File: config.mk
export PLATFORM = asap7
export DESIGN_NAME = seg7_scan_ctrl
export DESIGN_NICKNAME = d
export VERILOG_FILES = /design/src/rtl/seg7_scan_ctrl.sv
export SDC_FILE = /design/constraint.sdc
export NUM_CORES = 1
export LEC_CHECK = 0
export ABC_AREA = 1
export BUFFER_PORTS_ARGS = -buffer_cell BUFx4_ASAP7_75t_R
export CAP_MARGIN = 10
export CORE_MARGIN = 3
export CORE_UTILIZATION = 50
export CORNER = TC
export CTS_CLUSTER_DIAMETER = 30
export DETAILED_ROUTE_END_ITERATION = 10
export PLACE_DENSITY_LB_ADDON = 0.05
export SYNTH_ARGS = -nofsm -noshare
export SYNTH_HDL_FRONTEND = slang
export SYNTH_SLANG_ARGS = --single-unit
File: constraint.sdc
# times in ps, capacitances in fF
create_clock -name clk -period 1000 [get_ports clk]
set_clock_uncertainty 15 [all_clocks]
set_input_delay 200 -clock clk [delete_from_list [all_inputs] [get_ports clk]]
set_output_delay 200 -clock clk [all_outputs]
set_load 0.5 [all_outputs]
File: src/rtl/seg7_scan_ctrl.sv
`default_nettype none
// ============================================================================
// Module   : seg7_scan_ctrl
// Brief    : Multiplexed 7-segment scan controller for 1..8 digits with a
//            per-frame input snapshot, per-digit blink and blanking,
//            leading-zero blanking and an anti-ghosting guard interval.
// Revision : 1.0 - initial release
// ============================================================================
module seg7_scan_ctrl #(
  parameter int DIGITS       = 4,
  parameter int SCAN_DIV     = 50000,
  parameter int GUARD        = 500,
  parameter int BLINK_FRAMES = 64,
  parameter bit ACTIVE_LOW   = 1'b1
) (
  input  logic                  clk,
  input  logic                  rst,
  input  logic [4*DIGITS-1:0]   data,
  input  logic [DIGITS-1:0]     point,
  input  logic [DIGITS-1:0]     blink,
  input  logic [DIGITS-1:0]     blank,
  input  logic                  lzb_en,
  output logic [7:0]            segment,
  output logic [DIGITS-1:0]     anode,
  output logic                  frame_start
);

  localparam int PW = (SCAN_DIV > 1)     ? $clog2(SCAN_DIV)     : 1;
  localparam int IW = (DIGITS > 1)       ? $clog2(DIGITS)       : 1;
  localparam int FW = (BLINK_FRAMES > 1) ? $clog2(BLINK_FRAMES) : 1;

  localparam logic [PW-1:0]     P_LAST   = PW'(SCAN_DIV - 1);
  localparam logic [PW-1:0]     P_GUARD  = PW'(GUARD);
  localparam logic [IW-1:0]     IDX_LAST = IW'(DIGITS - 1);
  localparam logic [FW-1:0]     FC_LAST  = FW'(BLINK_FRAMES - 1);
  // XOR masks that turn active-high internal values into pin polarity
  localparam logic [7:0]        SEG_OFF  = {8{ACTIVE_LOW}};
  localparam logic [DIGITS-1:0] AN_OFF   = {DIGITS{ACTIVE_LOW}};

  logic [PW-1:0]         p;
  logic [IW-1:0]         idx;
  logic [FW-1:0]         fc;
  logic                  phase;

  logic [4*DIGITS-1:0]   snap_data;
  logic [DIGITS-1:0]     snap_point;
  logic [DIGITS-1:0]     snap_blink;
  logic [DIGITS-1:0]     snap_blank;
  logic                  snap_lzb_en;

  logic                  slot_wrap;
  logic                  frame_end;
  logic [7*DIGITS-1:0]   dec;
  logic [DIGITS-1:0]     dark;
  logic [7:0]            seg_act;
  logic [DIGITS-1:0]     an_act;

  // Standard hex to a..g decode, active-high, bit0 = a
  function automatic logic [6:0] hex7(input logic [3:0] nib);
    logic [6:0] s;
    case (nib)
      4'h0: s = 7'h3F;
      4'h1: s = 7'h06;
      4'h2: s = 7'h5B;
      4'h3: s = 7'h4F;
      4'h4: s = 7'h66;
      4'h5: s = 7'h6D;
      4'h6: s = 7'h7D;
      4'h7: s = 7'h07;
      4'h8: s = 7'h7F;
      4'h9: s = 7'h6F;
      4'hA: s = 7'h77;
      4'hB: s = 7'h7C;
      4'hC: s = 7'h39;
      4'hD: s = 7'h5E;
      4'hE: s = 7'h79;
      default: s = 7'h71;
    endcase
    return s;
  endfunction

  assign slot_wrap = (p == P_LAST);
  assign frame_end = slot_wrap && (idx == IDX_LAST);

  // Per-digit decode and darkness; leading zeros are judged from the top
  // digit down, so digit k is blanked only when it and everything above it
  // is zero. Digit 0 always shows something unless blanked or blinking.
  for (genvar k = 0; k < DIGITS; k++) begin : g_digit
    logic lz;
    if (k == 0) begin : g_lsd
      assign lz = 1'b0;
    end else begin : g_upper
      assign lz = snap_lzb_en && (snap_data[4*DIGITS-1:4*k] == '0);
    end
    assign dark[k]        = snap_blank[k] | (snap_blink[k] & phase) | lz;
    assign dec[7*k +: 7]  = hex7(snap_data[4*k +: 4]);
  end

  // Scan counters, frame counter, blink phase and frame snapshot
  always_ff @(posedge clk) begin
    if (rst) begin
      p           <= '0;
      idx         <= '0;
      fc          <= '0;
      phase       <= 1'b0;
      snap_data   <= '0;
      snap_point  <= '0;
      snap_blink  <= '0;
      snap_blank  <= '0;
      snap_lzb_en <= 1'b0;
    end else begin
      if (slot_wrap) begin
        p   <= '0;
        idx <= (idx == IDX_LAST) ? '0 : idx + 1'b1;
      end else begin
        p   <= p + 1'b1;
      end
      if (frame_end) begin
        snap_data   <= data;
        snap_point  <= point;
        snap_blink  <= blink;
        snap_blank  <= blank;
        snap_lzb_en <= lzb_en;
        if (fc == FC_LAST) begin
          fc    <= '0;
          phase <= ~phase;
        end else begin
          fc    <= fc + 1'b1;
        end
      end
    end
  end

  // Active-high view of what the pins should show for the current state
  always_comb begin
    seg_act = 8'h00;
    an_act  = '0;
    if (p >= P_GUARD) begin
      for (int k = 0; k < DIGITS; k++) begin
        if ((idx == IW'(k)) && !dark[k]) begin
          seg_act   = {snap_point[k], dec[7*k +: 7]};
          an_act[k] = 1'b1;
        end
      end
    end
  end

  // Registered pin drivers with polarity applied
  always_ff @(posedge clk) begin
    if (rst) begin
      segment     <= SEG_OFF;
      anode       <= AN_OFF;
      frame_start <= 1'b0;
    end else begin
      segment     <= seg_act ^ SEG_OFF;
      anode       <= an_act ^ AN_OFF;
      frame_start <= frame_end;
    end
  end

endmodule
`default_nettype wire

After elaboration in Yosys (flattened, before gate mapping)
Memory sizes are Yosys's and may differ from the RTL's. A register that Yosys moved wholly into a read port is not among the register bits.
Index checks and enable logic that the tools add are counted.
Storage, ports and cells
  input port bits: 31
  memories kept: 4
  output and inout port bits: 13
  bits in registers: 67
  memory bits (read-only): 448
Cells by class
  bitwise logic cells: 14
  eq/ne operators: 5
  reductions and logical operators: 18
  multiplexer cells: 20
  add/sub/neg operators: 3
  $lt $le $gt $ge: 1
Memories
  (name not given): depth 16, bits a word 7, read ports 1, clocked after memory_dff 1, write ports 0, RTL line 61  | case (nib)
  (name not given): depth 16, bits a word 7, read ports 1, clocked after memory_dff 1, write ports 0, RTL line 61
  (name not given): depth 16, bits a word 7, read ports 1, clocked after memory_dff 1, write ports 0, RTL line 61
  (name not given): depth 16, bits a word 7, read ports 1, clocked after memory_dff 1, write ports 0, RTL line 61
Operators with widths (number)
  2-to-1 mux 8 bit: 5
  2-to-1 mux 4 bit: 9
  adder 16 x 1 -> 16 bit (second input constant): 1
  == test 16 bit (second input constant): 1
  greater-or-equal comparator 16 x 9 -> 1 bit (second input constant): 1
  zero test 12 bit: 1
  logical AND 1 bit: 8
  zero test 8 bit: 1
  inverter 8 bit: 1
  OR 1 bit: 7
  adder 6 x 1 -> 6 bit (second input constant): 1
  == test 6 bit (second input constant): 1
  2-to-1 mux 6 bit: 1
  bitwise AND 1 bit: 4
  == test 2 bit (second input constant): 2
  zero test 1 bit: 4
  zero test 4 bit: 1
  2-to-1 mux 1 bit: 4
  inverter 4 bit: 1
  adder 2 x 1 -> 2 bit (second input constant): 1
  == test 2 x 1 -> 1 bit (second input constant): 1
  zero test 2 bit: 1
  2-to-1 mux 2 bit: 1
  AND reduction 2 bit: 1
  other kinds (2): 2

Longest topological paths before layout
Gate-level depths: netlist (run 1).
  depth after elaboration: 10
  mapped depth: 14

Worst setup path after synthesis (run 1)
OpenSTA, ideal clock, no wires.
  path type: input -> register
  start point: input port rst
  end point: register dec[9] (netlist name)
  cell stages on the path: 7
  arrival: 391.2 ps
  required time: 965.7 ps
  path slack: 574.5 ps
  path through: BUFx2 BUFx2 AOI21x1 BUFx2 NOR2x1 AO21x1 OAI21x1
Between the ends
  cells in the longest elaborated chain, start to end: 1
RTL lines
  start: declaration: RTL line 17  | input logic rst,
  2-to-1 mux 4 bit (no source line)
Every way passes these cells.
A chain may end at the register's enable or synchronous reset.

Worst setup path in the final report (run 1)
  start point: register idx[1]
  end point: register dec[9] (netlist name)
Between the ends
  cells in the longest elaborated chain, start to end: 4
RTL lines
  start: declaration: RTL line 41  | logic [IW-1:0] idx;
  start signal: assignment: RTL line 114  | idx <= (idx == IDX_LAST) ? '0 : idx + 1'b1;
  == test 2 bit: RTL line 83  | assign frame_end = slot_wrap && (idx == IDX_LAST);
  logical AND 1 bit: RTL line 83
  2-to-1 mux 4 bit (no source line) (2 in series)
Every way passes these cells.

==> flow_summary.yaml, run 1 <==
status:
  outcome: "completed"
detailed_routing:
  wire_per_inst_um: 1.86
  viasPerCell: 6.60
  dr.pass1.iters: 2
  wl_mm: 1.33
  drtIter0Drc: 137
  drc: 0
  vias: 4697
  wl_m4_um: 113
  antenna_left: 0
  wl_m3_um: 623
  m2_length_um: 558
timing:
  finalSetupViolations: 0
  period_share: 0.488
  drv_slew: 0
  worst_pin_slew_ps: 191
  max_freq_mhz: 2050
  rsz0062_at_grt: "false"
  fin_ws_ps: 512
  finalHoldViolCount: 0
  min_period_ps: 488
  slew_headroom: 0.403
  tns_ps: 0
clocking:
  clk_pin_slew_ps: 27
  cts_made_buffers: 9
  root_buffer: "BUFx4"
  cts_tree: "done"
  clockBufferDepth: 2
  cts_max_level: 3
  clock_latency_ps: 67
  cts_hold_buffers: 0
  ctsResizeCount: 0
  clock_sinks: 95
  cts_setup_buffers: 0
synth:
  synthCells: 590
  yosys_most_used_dff: "DFFHQNx1"
  yosys-top-cells-area: "DFFHQNx1, AOI21x1, OAI21x1, NAND2x1, NOR2x1"
  ys_seq_elements: 95
  synth_top_cell_area_share: 0.373
  avgSynthCellArea_um2: 0.126
  ys_async_sr_fraction: 0
  synth.cell_area_um2: 74.2
  yosysUniqueCellTypes: 33
  yosysSeqAreaShare: 0.373
  syn-num-nets: 621
  yosysWarnings: 1
  synth_area_leader_cell: "DFFHQNx1"
setup_path:
  rr_worst_depth: 9
  cp-start-kind: "flop"
  cp.required_ps: 1035
  arrival_ps: 523
  end_kind: "flop"
  path_class: "reg -> reg"
  reg2reg_slack_ps: 512
  crit_fanout: 24
floorplanning:
  start_util: 0.514
  ioPinCount: 44
  die_y_um: 18.2
  row_count: 44
  core_area_um2: 144
  die_x_um: 18.2
  dieArea_um2: 331
min_path:
  min_path_cells: 2
  hp-class: "reg -> reg"
power:
  powerDensity_nw_per_um2: 2230
  max-vdd-ir-drop_uv: 704
  total_leakage_power_nw: 74.9
  totalPowerFinal_uw: 178
global_routing:
  grt_pass1_wl_mm: 2.15
  grt_usage: 0.0500
  grt_max_degree: 25
  grt_pass1_vias: 4340
  overflow: 0
cells_and_area:
  fin_util: 0.555
  syn2layout_area_growth_pct: 7.86
  nets: 651
  drive_gt1_frac: 0.159
  insertedDiodeCount: 0
run:
  maxCapViolCount: 0
placed_design:
  routabilityCongestion: 0.574
  dp_hpwl_mm: 1.04
  port_buffers: 43
  place_ws_ps: 461
==> flip-flops by register name, indices dropped and copies added (netlist names) <==
name and cells:
snap_blank 4, p 16, anode 4, snap_lzb_en 1, snap_point 4, fc 6, snap_data 16, phase 1
idx 2, dec 28, segment 8, snap_blink 4, frame_start 1
==> cells by family after synthesis <==
kind of cell / share of synthesized area
XOR/XNOR: 0.00864
AND/OR/NAND/NOR: 0.261
flip-flops: 0.373
AO/OA/AOI/OAI: 0.256
buffers and inverters: 0.101
==> placed cells by master (no fill, tap or decap), drive strengths merged, types with 2 or more instances in the layout <==
master,instances
AND2,8
AND3,18
AND4,7
AO21,23
AO22,13
AO221,5
AOI21,57
AOI22,3
BUF,55
DFFHQN,95
INV,108
NAND2,73
NAND3,13
NOR2,63
NOR3,6
OA21,6
OA22,2
OAI21,56
OR3,4
OR4,3
XNOR2,2
XOR2,2
==> critical path, cell delays in order (launching register included) <==
cell and delay, ps:
DFFHQNx1 77, NOR2x2 67, INVx2 92, NOR2x2 64, NAND2x1 23, INVx1 12
OAI21x1 49, INVx5 24, AO21x1 29, OAI21x1 9
==> worst paths after layout <==
kind                                              end                 from
worst min-delay path            segment[2]$_SDFF_PP1_       dec[9]$_DFF_P_
worst max-delay path                   dec[9]$_DFF_P_  idx[1]$_SDFFE_PP0P_
worst min register to register  segment[2]$_SDFF_PP1_       dec[9]$_DFF_P_
worst max register to register         dec[9]$_DFF_P_  idx[1]$_SDFFE_PP0P_
==> layer usage <==
metal | GRT usage | part of all wire | vias up
M1 | - | - | 1963
M2 | 0.116 | 0.42 | 2533
M3 | 0.0943 | 0.47 | 169
M4 | 0.0218 | 0.085 | 32
M5 | 0.0103 | 0.023 | 0
M6 | 0 | 0 | 0
M7 | 0 | 0 | -
==> power by group <==
group	internal, mW	total [mW]	switching (mW)	leakage (nW)
clock	0.0236	0.0599	0.0363	1.75
combinational	0.00326	0.00641	0.00310	52.6
sequential	0.112	0.112	0.000364	20.5
==> synth_stat cells (7+ instances only) <==
cell,number
AND4x1,7
NAND3x1,13
BUFx2,11
DFFHQNx1,95
OAI21x1,56
INVx2,8
NAND2x1,71
AND3x1,18
AO22x1,13
NOR2x1,55
AOI21x1,57
AND2x2,8
AO21x1,23
NOR2x2,8
INVx1,94
==> layout make-up <==
class / instances / area, µm²
Fill cell: 759 / 64.3
Multi-Input combinational cell: 366 / 39.0
Sequential cell: 95 / 27.7
Inverter: 105 / 4.88
Timing Repair Buffer: 43 / 4.39
Tap cell: 88 / 2.57
Clock buffer: 12 / 1.27
Clock inverter: 3 / 0.219
==> metrics by stage <==
| stage | std cells | hold slack (ps) | area [µm²] |
|---|---|---|---|
| 4_1_cts | 712 | 43.6 | 80.0 |
| 5_1_grt | 712 | 45.0 | 80.0 |
| 3_5_place_dp | 697 | 44.0 | 78.6 |
| 6_report | 712 | 42.8 | 80.0 |
| 3_3_place_gp | 697 | 43.0 | 78.6 |
| 2_1_floorplan | 590 | 42.4 | 74.2 |
No activity file was read; power rests on OpenSTA's default activity.
==> run 2: changes to the inputs <==
==> constraint.sdc (replaced) <==
# times in ps, capacitances in fF
create_clock -name clk -period 510 [get_ports clk]
set_clock_uncertainty 15 [all_clocks]
set_input_delay 102 -clock clk [delete_from_list [all_inputs] [get_ports clk]]
set_output_delay 102 -clock clk [all_outputs]
set_load 0.5 [all_outputs]
==> run 2 against run 1 <==
  * Maximum frequency grew 16%
  * Highest routed layer unchanged
  * Setup slack lost 420 ps
  * Critical endpoint is now dec[8]$_DFF_P_
  * Register-to-register slack lost 420 ps
==> flow_summary.yaml, run 2 (same netlist as run 1, synthesis figures left out) <==
detailed_routing:
  dr.pass1.iters: 3
  m2_length_um: 598
  vias: 4641
  wl_m3_um: 613
  wl_m4_um: 87
  viasPerCell: 6.47
  wire_per_inst_um: 1.86
  antenna_left: 0
  drtIter0Drc: 108
  wl_mm: 1.34
  drc: 0
cells_and_area:
  drive_gt1_frac: 0.165
  multi_input_area_um2: 39.0
  num-fill-cells: 794
  largest_reg_flops: 28
  seq_area_um2: 27.7
  layout_common_cells: "DFFHQNx1, INVx1, NAND2x1"
  insertedDiodeCount: 0
  syn2layout_area_growth_pct: 8.96
  nets: 655
  mostFrequentLayoutCell: "DFFHQNx1"
timing:
  worst_pin_slew_ps: 166
  fin_ws_ps: 88.8
  finalHoldViolCount: 0
  drv_slew: 0
  max_freq_mhz: 2370
  min_period_ps: 421
  tns_ps: 0
  finalSetupViolations: 0
  hold-worst-slack_ps: 39.6
  period_share: 0.826
  rsz0062_at_grt: "false"
  slew_headroom: 0.482
clocking:
  clockBufferDepth: 2
  ctsResizeCount: 0
  cts_made_buffers: 9
  cts_setup_buffers: 0
  root_buffer: "BUFx4"
  clock_latency_ps: 66
  clk_pin_slew_ps: 28
  cts_max_level: 3
  cts_hold_buffers: 0
  clock_sinks: 95
  cts_tree: "done"
status:
  outcome: "completed"
floorplanning:
  dieArea_um2: 331
  core_area_um2: 144
  die_y_um: 18.2
  ioPinCount: 44
  start_util: 0.514
  die_x_um: 18.2
  row_count: 44
global_routing:
  grt_pass1_vias: 4437
  grt_max_degree: 24
  overflow: 0
  grt_usage: 0.0507
  grt_pass1_wl_mm: 2.16
power:
  totalPowerFinal_uw: 373
  powerDensity_nw_per_um2: 4620
  max-vdd-ir-drop_uv: 1610
  total_leakage_power_nw: 76.2
setup_path:
  critPathLaunch: "p[10]$_SDFF_PP0_"
  end_kind: "flop"
  crit_chain: "AND2x2 -> NAND2x1 -> NOR2x1 -> NAND2x2 -> BUFx3 -> OAI21x1 -> AOI21x1 -> AOI21x1 -> AO21x1 -> NAND2x1"
  cp.required_ps: 549
  crit_slowest_cell: "DFFHQNx1"
  cp-start-kind: "flop"
  arrival_ps: 460
  rr_startpoint: "p[10]$_SDFF_PP0_"
  path_class: "reg -> reg"
  crit_fanout: 14
  cpPeakStageDelay_ps: 75
placed_design:
  port_buffers: 43
  dp_hpwl_mm: 1.06
  place_ws_ps: 91.6
  routabilityCongestion: 0.571
min_path:
  hold_start: "dec[13]$_DFF_P_"
  hp-class: "reg -> reg"
run:
  maxCapViolCount: 0
-- run 2: cell count changes in the layout (fill, tap and decap cells not counted), sizes merged --
cell / change
BUF: +5
-- run 2: final timing paths --
path / to / depth (start not counted) / slack, ps
max: dec[8]$_DFF_P_ / 10 / 89
min: segment[6]$_SDFF_PP1_ / 2 / 40
max reg2reg: dec[8]$_DFF_P_ / 10 / 89
min reg2reg: segment[6]$_SDFF_PP1_ / 2 / 40
-- run 2: cell type report --
type	instances	share of cell area
Clock inverter	3	0.00307
Tap cell	88	0.0317
Timing Repair Buffer	47	0.0586
Inverter	105	0.0604
Sequential cell	95	0.343
Multi-Input combinational cell	366	0.483
Clock buffer	13	0.0211
-- run 2: worst max-delay path: cells and delay by family (launching register included) --
kind,cells,cell delay [ps]
flip-flops,1,75
AND/OR/NAND/NOR,5,125
AO/OA/AOI/OAI,4,143
buffers and inverters,1,44
-- run 2: through the flow --
step | instance area, µm² | utilization | cells
after floorplan | 74.2 | - | 590
after global placement | 78.9 | 0.547 | 701
after detailed placement | 78.9 | 0.547 | 701
after CTS | 80.9 | 0.560 | 717
after global routing | 80.9 | 0.560 | 717
final | 80.9 | 0.560 | 717
-- run 2: where the power goes --
group / switching (mW) / internal (mW)
clock network: 0.0758 / 0.0649
logic: 0.00619 / 0.00665
registers: 0.000723 / 0.219
-- run 2: layer usage --
metal,share of wire,track usage,up-vias
M2,0.45,0.120,2499
M7,0,0,-
M6,0,0,0
M1,-,-,1972
M5,0.028,0.0151,0
M4,0.065,0.0169,36
M3,0.46,0.0938,134
==> run 3: changes to the inputs <==
==> constraint.sdc (replaced) <==
# times in ps, capacitances in fF
create_clock -name clk -period 360 [get_ports clk]
set_clock_uncertainty 15 [all_clocks]
set_input_delay 72 -clock clk [delete_from_list [all_inputs] [get_ports clk]]
set_output_delay 72 -clock clk [all_outputs]
set_load 0.5 [all_outputs]
==> run 3 against run 2 <==
  * Die area did not move
  * Design area is 9.9% higher
  * Global-route usage is 0.23 points higher
  * Combinational power is 60% higher
  * Flip-flop and latch count stayed put
  * Maximum frequency rose by 20%
  * Non-clock buffer count grew 80
  * Via count grew 8.7%
  * Setup slack lost 81 ps
  * First-iteration DRC count shrank 14%
  * Power rose by 45%
  * Hold slack got worse by 25 ps
==> flow_summary.yaml, run 3 (same netlist as run 1, synthesis figures left out) <==
status:
  outcome: "completed"
detailed_routing:
  wire_per_inst_um: 1.80
  wl_mm: 1.43
  drtIter0Drc: 93
  m2_length_um: 615
  antenna_left: 0
  dr.pass1.iters: 4
  wl_m4_um: 106
  drc: 0
  vias: 5043
  viasPerCell: 6.32
  wl_m3_um: 673
cells_and_area:
  mostFrequentLayoutCell: "DFFHQNx1"
  nets: 736
  layout_common_cells: "DFFHQNx1, INVx1, NAND2x1"
  drive_gt1_frac: 0.263
  largest_reg_flops: 28
  layout.cells.non_filler: 798
  insertedDiodeCount: 0
  syn2layout_area_growth_pct: 19.7
  finalInstanceArea_um2: 88.8
setup_path:
  critical_path_cell_count: 13
  cp-start-kind: "flop"
  crit_chain: "BUFx3 -> NAND2x1 -> NOR2x1 -> NAND2x2 -> NOR2x2 -> BUFx6f -> NAND3x1 -> AOI21x1 -> BUFx3 -> AOI21x1 -> BUFx3 -> OAI21x1 -> NAND2x1"
  cpMostUsedCell: "BUFx3"
  crit_slowest_cell: "DFFHQNx1"
  end_kind: "flop"
  rr_worst_depth: 13
  crit_fanout: 5
  cp.required_ps: 398
  path_class: "reg -> reg"
  cpPeakStageDelay_ps: 65
  crit_family: "buffers and inverters"
  crit_buf_inv: 4
  arrival_ps: 391
timing:
  period_share: 0.979
  worst_pin_slew_ps: 121
  drv_slew: 0
  slew_headroom: 0.621
  finalHoldViolCount: 0
  tns_ps: 0
  max_freq_mhz: 2840
  rsz0062_at_grt: "true"
  finalSetupViolations: 0
  min_period_ps: 352
  hold-worst-slack_ps: 14.7
placed_design:
  place_area_um2: 84.4
  port_buffers: 43
  placed_cells: 756
  dp_hpwl_mm: 1.14
  routabilityCongestion: 0.540
clocking:
  clock_sinks: 95
  cts_made_buffers: 9
  cts_tree: "done"
  clockBufferDepth: 2
  root_buffer: "BUFx4"
  cts_max_level: 3
  clock_latency_ps: 67
  clk_pin_slew_ps: 28
  cts_hold_buffers: 0
floorplanning:
  start_util: 0.514
  core_area_um2: 144
  die_y_um: 18.2
  dieArea_um2: 331
  row_count: 44
  ioPinCount: 44
  die_x_um: 18.2
global_routing:
  grt_max_degree: 21
  overflow: 0
  grt_pass1_vias: 4729
  grt_usage: 0.0530
  grt_pass1_wl_mm: 2.26
power:
  max-vdd-ir-drop_uv: 3260
  powerDensity_nw_per_um2: 6100
  total_leakage_power_nw: 94.9
  totalPowerFinal_uw: 542
min_path:
  hp-class: "in -> reg"
  min_path_cells: 2
run:
  maxCapViolCount: 0
## run 3: through the flow
stage / setup WS [ps] / util
floorplan: 9.79 / -
global placement: 4.06 / 0.585
detailed placement: 0.570 / 0.585
CTS: 2.35 / 0.600
global route: -6.96 / 0.615
finish: 7.59 / 0.615
## run 3: worst paths after layout
kind                    startpoint  slack [ps]                          to
setup reg to reg  p[10]$_SDFF_PP0_           8              dec[5]$_DFF_P_
hold reg to reg     dec[0]$_DFF_P_          40       segment[0]$_SDFF_PP1_
hold / removal            blink[3]          15  snap_blink[3]$_SDFFE_PP0P_
setup / recovery  p[10]$_SDFF_PP0_           8              dec[5]$_DFF_P_
## run 3: layout make-up
cell class | instances | area (µm²)
Inverter | 105 | 4.93
Multi-Input combinational cell | 367 | 39.1
Clock buffer | 14 | 1.87
Tap cell | 88 | 2.57
Fill cell | 807 | 55.5
Timing Repair Buffer | 127 | 12.5
Clock inverter | 2 | 0.204
Sequential cell | 95 | 27.7
## run 3: power breakdown
| part | total, mW | internal, mW | switching, mW |
|---|---|---|---|
| clock | 0.210 | 0.101 | 0.109 |
| sequential | 0.311 | 0.310 | 0.000775 |
| combinational | 0.0207 | 0.0111 | 0.00952 |
## run 3: timing repair
action	CTS	global route
gates resized for setup	0	4
gates cloned	0	3
setup buffers	1	23
pin swaps	0	13
endpoints found under the setup margin	2	37
## run 3: metal layers
metal / up-vias / part of all wire / track usage
M1: 2135 / - / -
M2: 2701 / 0.43 / 0.122
M3: 178 / 0.47 / 0.101
M4: 29 / 0.074 / 0.0175
M5: 0 / 0.026 / 0.0167
M6: 0 / 0 / 0
M7: - / 0 / 0
